$ cat config.mk
export PLATFORM = ihp-sg13g2
export DESIGN_NAME = fp_result_collector
export DESIGN_NICKNAME = d
export VERILOG_FILES = /design/src/rtl/fp_result_collector.sv
export SDC_FILE = /design/constraint.sdc
export NUM_CORES = 1
export LEC_CHECK = 0
export ABC_AREA = 1
export BUFFER_PORTS_ARGS = -buffer_cell sg13g2_buf_4
export CAP_MARGIN = 10
export CORE_MARGIN = 20
export CORE_UTILIZATION = 51
export CTS_CLUSTER_DIAMETER = 40
export DETAILED_ROUTE_END_ITERATION = 7
export PLACE_DENSITY = 0.72
export SKIP_LAST_GASP = 1
export SLEW_MARGIN = 15
export SYNTH_ARGS = -nofsm -noshare
export SYNTH_HDL_FRONTEND = slang
export SYNTH_SLANG_ARGS = --single-unit
$ cat constraint.sdc
create_clock -name clk -period 4.3 [get_ports clk]
set_clock_uncertainty 0.2 [all_clocks]
set_input_delay 0.43 -clock clk [delete_from_list [all_inputs] [get_ports clk]]
set_output_delay 0.43 -clock clk [all_outputs]
set_load 0.01 [all_outputs]
$ cat src/rtl/fp_result_collector.sv
// -----------------------------------------------------------------------------
// fp_result_collector
//
// Purpose:
//   Gathers results from N_UNITS floating-point functional units in program
//   order. The op FIFO head tag names the unit whose result comes next. A
//   result is captured only when that unit signals done, the output FIFO has
//   room, no serve is in flight and no flush is requested. Captured results
//   go into a DEPTH-entry first-word-fall-through FIFO that the CPU reads.
//
// Ports:
//   clk           system clock, rising edge
//   n_rst         asynchronous active-low reset
//   unit_result   unit i result on bits [i*DATA_W +: DATA_W]
//   unit_done     unit i result ready, held until served
//   op_valid      op FIFO head is valid
//   op_tag        unit index of the op FIFO head
//   cpu_pop       CPU consumes the current FIFO head
//   flush         synchronous clear of the output FIFO and pending serve
//   result        FIFO head data (zero while empty)
//   result_valid  FIFO non-empty
//   out_fifo_full FIFO holds DEPTH entries
//   count         current occupancy
//   unit_serv     one-cycle acknowledge to the served unit
//   op_fifo_pop   one-cycle pop to the op FIFO (OR of unit_serv)
//   err_underflow sticky: cpu_pop while empty
//   err_badtag    sticky: op_valid with an out-of-range op_tag
// -----------------------------------------------------------------------------
module fp_result_collector #(
  parameter int DATA_W  = 32,
  parameter int DEPTH   = 8,
  parameter int N_UNITS = 3,
  parameter int TAG_W   = 2
) (
  input  logic                          clk,
  input  logic                          n_rst,
  input  logic [N_UNITS*DATA_W-1:0]     unit_result,
  input  logic [N_UNITS-1:0]            unit_done,
  input  logic                          op_valid,
  input  logic [TAG_W-1:0]              op_tag,
  input  logic                          cpu_pop,
  input  logic                          flush,
  output logic [DATA_W-1:0]             result,
  output logic                          result_valid,
  output logic                          out_fifo_full,
  output logic [$clog2(DEPTH+1)-1:0]    count,
  output logic [N_UNITS-1:0]            unit_serv,
  output logic                          op_fifo_pop,
  output logic                          err_underflow,
  output logic                          err_badtag
);

  localparam int PTR_W = $clog2(DEPTH);
  localparam int CNT_W = $clog2(DEPTH+1);
  localparam logic [CNT_W-1:0] FULL_CNT = CNT_W'(DEPTH);

  logic [DATA_W-1:0]  r_mem [DEPTH];
  logic [PTR_W-1:0]   r_wr_ptr;
  logic [PTR_W-1:0]   r_rd_ptr;
  logic [CNT_W-1:0]   r_count;
  logic               r_pending;
  logic [N_UNITS-1:0] r_serv;
  logic               r_opop;
  logic               r_err_uf;
  logic               r_err_bt;

  logic               w_tag_ok;
  logic               w_done_sel;
  logic [DATA_W-1:0]  w_sel_data;
  logic               w_empty;
  logic               w_full;
  logic               w_accept;
  logic               w_pop;

  // Select the done flag and result slice of the unit named by the op head.
  always_comb begin
    w_done_sel = 1'b0;
    w_sel_data = '0;
    for (int i = 0; i < N_UNITS; i++) begin
      if (op_tag == TAG_W'(i)) begin
        w_done_sel = unit_done[i];
        w_sel_data = unit_result[i*DATA_W +: DATA_W];
      end
    end
  end

  assign w_tag_ok = (int'(op_tag) < N_UNITS);
  assign w_empty  = (r_count == '0);
  assign w_full   = (r_count == FULL_CNT);

  // Capture is blocked while a serve pulse is out (r_pending), so a unit that
  // still holds done during its acknowledge cycle is not captured twice.
  assign w_accept = op_valid && w_tag_ok && w_done_sel && !w_full &&
                    !r_pending && !flush;
  assign w_pop    = cpu_pop && !w_empty && !flush;

  // Storage is data only; it needs no reset because reads are gated by count.
  always_ff @(posedge clk) begin
    if (w_accept) begin
      r_mem[r_wr_ptr] <= w_sel_data;
    end
  end

  // Control state: pointers, occupancy, serve handshake and sticky errors.
  always_ff @(posedge clk or negedge n_rst) begin
    if (!n_rst) begin
      r_wr_ptr  <= '0;
      r_rd_ptr  <= '0;
      r_count   <= '0;
      r_pending <= 1'b0;
      r_serv    <= '0;
      r_opop    <= 1'b0;
      r_err_uf  <= 1'b0;
      r_err_bt  <= 1'b0;
    end else begin
      if (cpu_pop && w_empty) begin
        r_err_uf <= 1'b1;
      end
      if (op_valid && !w_tag_ok) begin
        r_err_bt <= 1'b1;
      end

      if (flush) begin
        r_wr_ptr  <= '0;
        r_rd_ptr  <= '0;
        r_count   <= '0;
        r_pending <= 1'b0;
        r_serv    <= '0;
        r_opop    <= 1'b0;
      end else begin
        // Pending lasts exactly the cycle in which the serve pulse is high.
        r_pending <= w_accept;
        r_opop    <= w_accept;
        for (int i = 0; i < N_UNITS; i++) begin
          r_serv[i] <= w_accept && (op_tag == TAG_W'(i));
        end

        // DEPTH is a power of two, so pointer wrap is natural overflow.
        if (w_accept) begin
          r_wr_ptr <= r_wr_ptr + PTR_W'(1);
        end
        if (w_pop) begin
          r_rd_ptr <= r_rd_ptr + PTR_W'(1);
        end

        case ({w_accept, w_pop})
          2'b10:   r_count <= r_count + CNT_W'(1);
          2'b01:   r_count <= r_count - CNT_W'(1);
          default: r_count <= r_count;
        endcase
      end
    end
  end

  assign result        = w_empty ? '0 : r_mem[r_rd_ptr];
  assign result_valid  = !w_empty;
  assign out_fifo_full = w_full;
  assign count         = r_count;
  assign unit_serv     = r_serv;
  assign op_fifo_pop   = r_opop;
  assign err_underflow = r_err_uf;
  assign err_badtag    = r_err_bt;

endmodule

==> summary.txt, run 1 <==
Routing
  – Number of vias per cell: between 5 and 6
  – DRT iter0 DRCs: roughly 540
  – Routed WL: around 51 mm
  – Drt drc: 0
  – DR WL Metal3: between 20 and 25 mm
  – Total iterations of the first detailed-routing run: 4
  – Wire length on Metal4: between 1 and 1.5 mm
  – WL Metal2: between 20 and 30 mm
  – WL/cell: about 24 um
  – Final ANT Viol Nets: 0
  – Via count: around 12,000

Critical path
  – Crit path from: r_rd_ptr[1]
  – WP data required: about 3.7 ns
  – R2r endpoint: r_mem[4][18]
  – CP arrival: approximately 2.3 ns
  – Worst Setup End Kind: primary output
  – CP Launch Type: flip-flop
  – Worst R2R Setup Slack: 2.04 ns
  – Reg2reg path depth: 12
  – Worst flop-to-flop path startpoint: op_fifo_pop
  – Crit path kind: reg -> out
  – Maximum fanout along the worst path: 8

Logic synthesis
  – Synth cell types: 25
  – Netlist Area Pre-Place: between 20,000 and 30,000 um^2
  – Gate Count Post-Synth: around 1,600
  – Avg Synthesized Cell Area: between 15 and 20 um^2
  – Synthesis Warnings: 1
  – Post-synthesis sequential area ratio: 0.5322
  – Count of state elements after synthesis: 272

Clock network
  – Post-CTS setup buffer count: 0
  – Worst skew pair latency: 0.33 ns
  – H-tree levels: 3
  – Hold Buf Count CTS: 0
  – Root buf cell: buf_8
  – CTS clock-pin slew for the worst setup and hold paths: around 0.03 ns
  – Num CTS Buffers: 63
  – CTS tree: built
  – Post-CTS resize count: 0
  – Clock sinks: about 270
  – CTS Buffer Depth: 3

Placement
  – Pre-CTS WS: 1.703 ns
  – Placer Congestion: 0.5612
  – Detailed-placement wirelength estimate: between 30 and 40 mm
  – Port bufs: ~150
  – Dpl cell area: about 28,000 um^2

Timing
  – Final Hold Fails: 0
  – Max-slew violation count: 0
  – F_max: 0.3441 GHz
  – Final hold slack: between 0.06 and 0.07 ns
  – TNS Setup: 0 ns
  – Final setup fails: 0
  – RSZ-0062 raised after global routing: no
  – Worst Tran Pin Value: 0.6756 ns
  – Max-fanout violation count: 0
  – Final period utilization: 0.6759
  – Setup ws final: between 1 and 1.5 ns
  – Normalized max-slew margin: 0.7305
  – Post-layout minimum cycle time: just under 3 ns

Floorplan
  – Initial cell density of the core: 0.5252
  – Placeable Area: roughly 48,000 um^2
  – Row count: between 50 and 60
  – Die Y: 261.6 um
  – Die X: between 200 and 300 um
  – N_taps: 0
  – DIE AREA: ~70,000 um^2
  – Io pins: 150

Final layout
  – Antenna fix cells: 0
  – Layout cell share with drive strength beyond 1: 0.1266
  – Final nets: 2,161
  – Register area: 13,330 um^2
  – Post-route cell area: 31,370 um^2
  – P&R area growth vs syn: 25.27%
  – Area of the multi-input gates: approximately 9100 um^2
  – Fill cells: between 2,000 and 2,500

Min path
  – Hold Crit Class: in -> reg
  – Worst Hold Path EP: r_wr_ptr[2]
  – Hold_sp: flush
  – Hold depth: 2

Power
  – Cell Pwr Density: 270.2 nW/um^2
  – Max VDD drop: 4.603 mV
  – Pleak: about 1200 nW

Global route
  – Total gr overflow: 0
  – Vias in the first global route: ~12,000
  – Initial antenna violation count: 0
  – Largest net degree at the start of global routing: 9
  – Overall routing resource usage: 0.09710
  – First-pass GRT wire length: 79.98 mm

Run status
  – Run status: completed

Job
  – Number of max-cap violations: 0
==> Yosys cell counts <==
| cell | n | share of area |
|---|---|---|
| o21ai_1 | 166 | 0.060 |
| nor3_2 | 3 | 0.0020 |
| and3_1 | 64 | 0.032 |
| inv_4 | 1 | 0.00043 |
| buf_8 | 53 | 0.050 |
| inv_2 | 1 | 0.00029 |
| or2_1 | 1 | 0.00036 |
| nor2_1 | 173 | 0.050 |
| nand3b_1 | 1 | 0.00051 |
| nor2_2 | 8 | 0.0035 |
| inv_1 | 112 | 0.024 |
| xor2_1 | 1 | 0.00058 |
| buf_4 | 6 | 0.0035 |
| a21oi_1 | 255 | 0.092 |
| tiehi | 1 | 0.00029 |
| nand2b_1 | 3 | 0.0011 |
| buf_1 | 86 | 0.025 |
| a22oi_1 | 39 | 0.017 |
| nor2b_1 | 5 | 0.0018 |
| nand3_1 | 73 | 0.026 |
| nand2_2 | 7 | 0.0030 |
| dfrbpq_1 | 272 | 0.53 |
| nor3_1 | 8 | 0.0029 |
| buf_2 | 5 | 0.0018 |
| nand2_1 | 235 | 0.068 |
==> registers in the layout, indices dropped and copies added (netlist names) <==
register / count
err_badtag: 1
r_rd_ptr: 3
err_underflow: 1
r_mem: 256
r_wr_ptr: 3
unit_serv: 3
count: 4
op_fifo_pop: 1
==> area by class of cell <==
cell class / instances / area share
Tie cell: 256 / 0.05923
Sequential cell: 272 / 0.4248
Inverter: 114 / 0.02001
Multi-Input combinational cell: 1042 / 0.2893
Clock inverter: 32 / 0.007693
Timing Repair Buffer: 306 / 0.1053
Clock buffer: 72 / 0.09370
==> where the power goes <==
part           total (mW)  internal (mW)  switching, mW
registers            3.82           3.73         0.0887
logic                1.50          0.678          0.824
clock network        3.16           2.20          0.951
total                8.47           6.61           1.86
==> layer usage <==
layer | track usage | vias up | part of all wire
Metal1 | - | 6176 | -
Metal2 | 0.2286 | 5218 | 0.51
Metal3 | 0.1651 | 180 | 0.47
Metal4 | 0.001071 | 0 | 0.020
Metal5 | 0 | - | 0
==> critical path: stages, from the launching register on <==
cell	delay, ns
dfrbpq_1	0.26
buf_1	0.20
inv_1	0.08
nor2_1	0.29
buf_1	0.29
buf_2	0.20
buf_1	0.21
a22oi_1	0.13
nand3_1	0.06
and3_1	0.14
buf_4	0.10
==> how the worst max path moves through the flow <==
stage | end | cells after the start
2_1_floorplan | r_mem[3][29] | 13
3_3_place_gp | result[14] | 10
3_5_place_dp | r_mem[4][14] | 13
4_1_cts | result[14] | 10
5_1_grt | result[16] | 10
6_report | result[20] | 10
==> kinds of logic (layout without fill, tap and decap cells) <==
group / after synthesis / count (layout) / share of synthesized area
AO/OA/AOI/OAI: 460 / 460 / 0.1694
other: 1 / 256 / 0.0002899
XOR/XNOR: 1 / 1 / 0.0005797
buffers and inverters: 264 / 524 / 0.1052
AND/OR/NAND/NOR: 581 / 581 / 0.1923
flip-flops: 272 / 272 / 0.5322
==> cell usage in the layout, fill, tap and decap left out <==
cell and n:
dfrbpq_1 272, buf_1 156, buf_16 57, nor3_1 8, a22oi_1 39, nor3_2 3, xor2_1 1, or2_1 1
nand3_1 73, and3_1 64, buf_2 1, o21ai_1 166, nand3b_1 1, nand2_1 235, nand2b_1 3, buf_8 15
inv_4 8, inv_1 121, nor2_2 8, a21oi_1 255, inv_2 17, buf_4 149, nor2_1 173, tiehi 256
nand2_2 7, nor2b_1 5
==> through the flow <==
step                      std cells    util  power [mW]
final                          2094  0.6580       8.474
after global routing           2094  0.6580       8.761
after CTS                      2094  0.6580       8.502
after detailed placement       1990  0.5912       5.347
after global placement         1990  0.5912       5.314
after floorplan                1834       -       4.629
(Power assumes the default switching activity.)
==> run 2, diff against run 1 <==
Clock period 4.3 ns to 2.7 ns, I/O delays scaled along.
==> run 2 against run 1 <==
First-iteration DRC count grew 0.74%. Worst setup slack lost 1.1 ns. Sequential power grew 59%. Register-to-register slack lost 1.4 ns. Clock power grew 66%. Flip-flop and latch count is the same. Critical path type unchanged. Largest power group unchanged. Highest routed layer unchanged.
==> summary.txt, run 2 (synthesized netlist as in run 1, its figures left out) <==
Run status
  – Run status: completed

Power
  – Cell Pwr Density: 430.6 nW/um^2 (+59%)
  – Sequential share of power: 0.443 (-0.007)
  – Clock power frac: 0.382 (+0.010)
  – Internal power: 10.71 mW (+62%)
  – Total chip power: 13.70 mW (+62%)
  – Switching part of the total: 0.2187 (-0.001221)
  – Max VDD drop: 13.70 mV (+200%)
  – Psw: 2.998 mW (+61%)
  – Pleak: 1204 nW (-1.6%)
  – Logic pwr share: 0.175 (-0.002)

Floorplan
  – N_taps: 0 (unchanged)
  – Row count: 57 (unchanged)
  – Placeable Area: 47,680 um^2 (unchanged)
  – Die X: 261.6 um (unchanged)
  – Initial cell density of the core: 0.5252 (unchanged)
  – Die Y: 261.6 um (unchanged)
  – DIE AREA: 68,430 um^2 (unchanged)
  – Io pins: 150 (unchanged)

Clock network
  – Post-CTS resize count: 0 (unchanged)
  – CTS Buffer Depth: 3 (unchanged)
  – CTS clock-pin slew for the worst setup and hold paths: 0.02 ns (about the same)
  – Worst skew pair latency: 0.33 ns (about the same)
  – Root buf cell: buf_8
  – CTS tree: built
  – H-tree levels: 3 (unchanged)
  – Num CTS Buffers: 64 (+1.6%)
  – Post-CTS setup buffer count: 0 (unchanged)
  – Clock sinks: 272 (unchanged)

Final layout
  – Layout cell share with drive strength beyond 1: 0.1343 (+0.007755)
  – P&R area growth vs syn: 27.11%
  – Commonest non-fill, non-tap cell in the layout: dfrbpq_1
  – Antenna fix cells: 0 (unchanged)
  – Final nets: 2,187 (+1.2%)
  – Most frequent cells in the layout: 272 x dfrbpq_1, 256 x tiehi, 255 x a21oi_1
  – Fill cells: 2,344 (-0.93%)
  – Reg with most FFs: r_mem
  – Area of the multi-input gates: 9074 um^2 (unchanged)
  – Max FFs per register: 256 (unchanged)
  – Register area: 13,330 um^2 (unchanged)

Min path
  – Hold Crit Class: in -> reg
  – Hold_sp: unit_done[2]

Critical path
  – Worst Setup EP: result[16]
  – WP data required: 2.23 ns (-1.44 ns)
  – Worst Setup End Kind: primary output
  – CP arrival: 1.94 ns (-0.34 ns)
  – Worst flop-to-flop path startpoint: count[0]
  – Maximum fanout along the worst path: 8 (unchanged)
  – Worst R2R Setup Slack: 0.67 ns (-1.37 ns)
  – Crit path from: r_rd_ptr[0]
  – Reg2reg path depth: 10 (-2)
  – R2r endpoint: r_mem[6][18]
  – CP Launch Type: flip-flop
  – Crit path kind: reg -> out

Global route
  – Overall routing resource usage: 0.09863 (+0.001530)
  – Largest net degree at the start of global routing: 9 (unchanged)
  – Initial antenna violation count: 0 (unchanged)
  – First-pass GRT wire length: 80.64 mm (+0.83%)
  – Total gr overflow: 0 (unchanged)
  – Vias in the first global route: 11,938 (+0.23%)

Routing
  – Final ANT Viol Nets: 0 (unchanged)
  – DRT iter0 DRCs: 548 (+0.74%)
  – Via count: 11,741 (+1.4%)
  – Routed WL: 51.60 mm (+1.0%)
  – WL/cell: 24.32 um (-0.29%)
  – Number of vias per cell: 5.533 (+0.10%)
  – Total iterations of the first detailed-routing run: 4 (unchanged)
  – Drt drc: 0 (unchanged)

Job
  – Number of max-cap violations: 0 (unchanged)

Placement
  – Port bufs: 149 (unchanged)
  – Detailed-placement wirelength estimate: 39.49 mm (+0.26%)
  – Placer Congestion: 0.5548 (-1.1%)

Timing
  – F_max: about 0.42 GHz
  – RSZ-0062 raised after global routing: no
  – Max-fanout violation count: 0 (unchanged)
  – TNS Setup: 0 ns (unchanged)
  – Final Hold Fails: 0 (unchanged)
  – Max-slew violation count: 0 (unchanged)
  – Worst Tran Pin Value: 0.5731 ns (-0.1026 ns)
  – Final setup fails: 0 (unchanged)
  – Final period utilization: 0.8920
  – Normalized max-slew margin: 0.7714 (+0.04090)
  – Post-layout minimum cycle time: 2.408 ns
[run 2: worst min-delay path by stage]
stage               cells after the start  slack (ns)            to
floorplan                               2        0.07  r_mem[3][10]
global placement                        2        0.08   r_mem[3][7]
detailed placement                      1        0.08    err_badtag
CTS                                     4        0.01   op_fifo_pop
global route                            4        0.02   op_fifo_pop
finish                                  4        0.05   op_fifo_pop
[run 2: final cells by class]
cell class                      count  share of cell area
Tie cell                          256             0.05837
Timing Repair Buffer              331              0.1133
Sequential cell                   272              0.4187
Multi-Input combinational cell   1042              0.2851
Clock inverter                     31            0.008152
Clock buffer                       76             0.09668
Inverter                          114             0.01972
[run 2: through the flow]
stage | worst slack (ns) | utilization | std cells | hold slack [ns] | area [um^2]
global route | 0.1063 | 0.6676 | 2122 | 0.01532 | 31830
finish | 0.2917 | 0.6676 | 2122 | 0.05041 | 31830
floorplan | 1.191 | - | 1834 | 0.06679 | 26890
CTS | 0.2687 | 0.6676 | 2122 | 0.01430 | 31830
detailed placement | 0.4610 | 0.5952 | 2008 | 0.08242 | 28380
global placement | 0.5258 | 0.5952 | 2008 | 0.07788 | 28380
[run 2: power by group through the flow]
stage	Sequential (mW)	Combinational, mW	Clock, mW
5_1_grt	6.09	2.66	5.44
2_1_floorplan	6.07	1.30	0
6_report	6.07	2.39	5.24
3_3_place_gp	6.10	2.37	0
3_5_place_dp	6.11	2.40	0
4_1_cts	6.07	2.43	5.27
[run 2: per-layer routing]
| metal | routed length (um) | up-vias | track usage |
|---|---|---|---|
| Metal5 | 0 | - | 0 |
| Metal4 | 1074 | 0 | 0.0002521 |
| Metal3 | 24030 | 198 | 0.1645 |
| Metal2 | 26490 | 5309 | 0.2371 |
| Metal1 | - | 6234 | - |
[run 2: repair_timing]
action	CTS	global route
hold buffers	7	0
endpoints found under the hold margin	10	0
endpoints found under the setup margin	0	0
[run 2: worst max-delay path, stage by stage (launching register included)]
cell,delay [ns]
dfrbpq_1,0.21
buf_1,0.17
buf_1,0.20
buf_1,0.20
buf_1,0.16
buf_1,0.18
a21oi_1,0.10
o21ai_1,0.07
nand3_1,0.13
and3_1,0.10
buf_4,0.08
==> run 3, diff against run 2 <==
Settings changed: PLACE_DENSITY 0.72 to default, PLACE_DENSITY_LB_ADDON from default to 0.1.
==> run 3 against run 2 <==
Critical path depth decreased by 3. Via count is 0.30% higher. Clock power grew 6.9%. Sequential share of layout area decreased by 0.19 points. Highest routed layer unchanged. Cell area rose by 0.44%. Register-to-register slack better by 0.06 ns. Non-clock buffer count is 10 lower. Maximum frequency increased by 3.0%.
==> summary.txt, run 3 (synthesized netlist as in run 1, its figures left out) <==
Critical path
  – CP max stage delay: 0.38 ns (+0.17 ns)
  – Critical path's slowest cell: nor2_1
  – Maximum fanout along the worst path: 8 (unchanged)
  – Crit path kind: reg -> out
  – CP arrival: 1.87 ns (-0.07 ns)
  – CP Launch Type: flip-flop
  – Worst Setup End Kind: primary output
  – Buf+Inv Stages, Crit Path: 3 (-3)
  – Critical-path cell list: nor2_1, buf_2, buf_1, a22oi_1, nand3_1, and3_1, buf_4
  – WP data required: 2.23 ns (about the same)
  – Worst path top cell family by delay: simple AND/OR/NAND/NOR gates

Global route
  – First-pass GRT wire length: 81.60 mm (+1.2%)
  – Overall routing resource usage: 0.1000 (+0.001377)
  – Initial antenna violation count: 0 (unchanged)
  – Total gr overflow: 0 (unchanged)
  – Vias in the first global route: 12,097 (+1.3%)
  – Largest net degree at the start of global routing: 9 (unchanged)

Timing
  – RSZ-0062 raised after global routing: no
  – Max-slew violation count: 0 (unchanged)
  – Normalized max-slew margin: 0.7429 (-0.02852)
  – F_max: 0.4276 GHz (+3.0%)
  – Final period utilization: 0.8661 (-0.02582)
  – Final Hold Fails: 0 (unchanged)
  – Final setup fails: 0 (unchanged)
  – Worst Tran Pin Value: 0.6446 ns (+0.07150 ns)
  – TNS Setup: 0 ns (unchanged)
  – Max-fanout violation count: 0 (unchanged)
  – Post-layout minimum cycle time: 2.339 ns (-0.06972 ns)

Power
  – Total chip power: 14.05 mW (+2.6%)
  – Max VDD drop: 19.75 mV (+44%)
  – Cell Pwr Density: 439.6 nW/um^2 (+2.1%)
  – Pleak: 1204 nW (about the same)

Clock network
  – H-tree levels: 3 (unchanged)
  – Post-CTS setup buffer count: 0 (unchanged)
  – CTS clock-pin slew for the worst setup and hold paths: 0.02 ns (about the same)
  – Root buf cell: buf_8
  – Num CTS Buffers: 65 (+1.6%)
  – Worst skew pair latency: 0.33 ns (about the same)
  – CTS Buffer Depth: 3 (unchanged)
  – Clock sinks: 272 (unchanged)
  – CTS tree: built

Floorplan
  – Die X: 261.6 um (unchanged)
  – Placeable Area: 47,680 um^2 (unchanged)
  – Initial cell density of the core: 0.5252 (unchanged)
  – Row count: 57 (unchanged)
  – DIE AREA: 68,430 um^2 (unchanged)
  – Io pins: 150 (unchanged)
  – Die Y: 261.6 um (unchanged)
  – N_taps: 0 (unchanged)

Routing
  – Final ANT Viol Nets: 0 (unchanged)
  – DRT iter0 DRCs: 491 (-10%)
  – Number of vias per cell: 5.570 (+0.68%)
  – WL/cell: 24.64 um (+1.3%)
  – Total iterations of the first detailed-routing run: 4 (unchanged)
  – Routed WL: 52.09 mm (+0.96%)
  – Drt drc: 0 (unchanged)
  – Via count: 11,776 (+0.30%)

Final layout
  – Reg with most FFs: r_mem
  – Layout cell share with drive strength beyond 1: 0.1320 (-0.002330)
  – Antenna fix cells: 0 (unchanged)
  – Most frequent cells in the layout: 272 x dfrbpq_1, 256 x tiehi, 255 x a21oi_1
  – P&R area growth vs syn: 27.67%
  – Max FFs per register: 256 (unchanged)
  – Commonest non-fill, non-tap cell in the layout: dfrbpq_1
  – Final nets: 2,178 (-0.41%)
  – Fill cells: 2,341 (-0.13%)

Placement
  – Port bufs: 149 (unchanged)
  – Detailed-placement wirelength estimate: 39.58 mm (+0.22%)
  – Placer Congestion: 0.5597 (+0.88%)

Min path
  – Hold Crit Class: in -> reg

Job
  – Number of max-cap violations: 0 (unchanged)

Run status
  – Run status: completed
-- run 3: cell types whose count changed in the layout (fill, tap and decap cells not counted), sizes merged --
cell  delta
buf      -2
inv      -6
-- run 3: layer usage --
layer / vias up / global-route usage / wire length [um]
Metal4: 0 / 0.0001261 / 882
Metal2: 5376 / 0.2399 / 27530
Metal1: 6226 / - / -
Metal5: - / 0 / 0
Metal3: 174 / 0.1673 / 23680
-- run 3: timing repair --
item	CTS	global route
resized for setup	0	0
hold buffers	6	1
endpoints found under the hold margin	8	1
-- run 3: final timing paths --
path                                   start            to  slack [ns]  depth (start not counted)
worst min-delay path            unit_done[2]   op_fifo_pop        0.04                          4
min in group asynchronous              n_rst      count[0]        0.18                          2
worst max-delay path             r_rd_ptr[0]    result[12]        0.36                          7
worst min register to register    err_badtag    err_badtag        0.09                          1
worst max register to register      count[0]  r_mem[5][10]        0.73                         12
max in group asynchronous              n_rst   r_rd_ptr[0]        2.06                          2
-- run 3: worst min-delay path: cells and delay by family --
kind / cells / cell delay (ns)
buf+inv: 1 / 0.06
simple gates: 3 / 0.20
-- run 3: where the power goes --
group          switching (mW)  internal (mW)  total (mW)
sequential              0.137           5.94        6.07
combinational            1.29           1.09        2.38
clock                    1.59           4.01        5.60
-- run 3: area by class of cell --
class                      count  area (um^2)  share of cell area
sequential                   272        13330              0.4168
clock buffer                  84         3375              0.1056
tie                          256         1858             0.05812
inverter                     114        627.8             0.01964
clock inverter                25        199.6            0.006243
multi-input combinational   1042         9074              0.2838
timing repair buffer         321         3511              0.1098
-- run 3: metrics by stage --
step | hold WS, ns | instances | utilization | worst slack [ns] | instance area, um^2
final | 0.04251 | 2114 | 0.6705 | 0.3614 | 31970
after global routing | 0.02055 | 2114 | 0.6705 | 0.1769 | 31970
after CTS | 0.009319 | 2113 | 0.6702 | 0.2934 | 31950
after detailed placement | 0.08231 | 1998 | 0.5932 | 0.5816 | 28280
after global placement | 0.07680 | 1998 | 0.5932 | 0.5935 | 28280
after floorplan | 0.06679 | 1834 | - | 1.191 | 26890
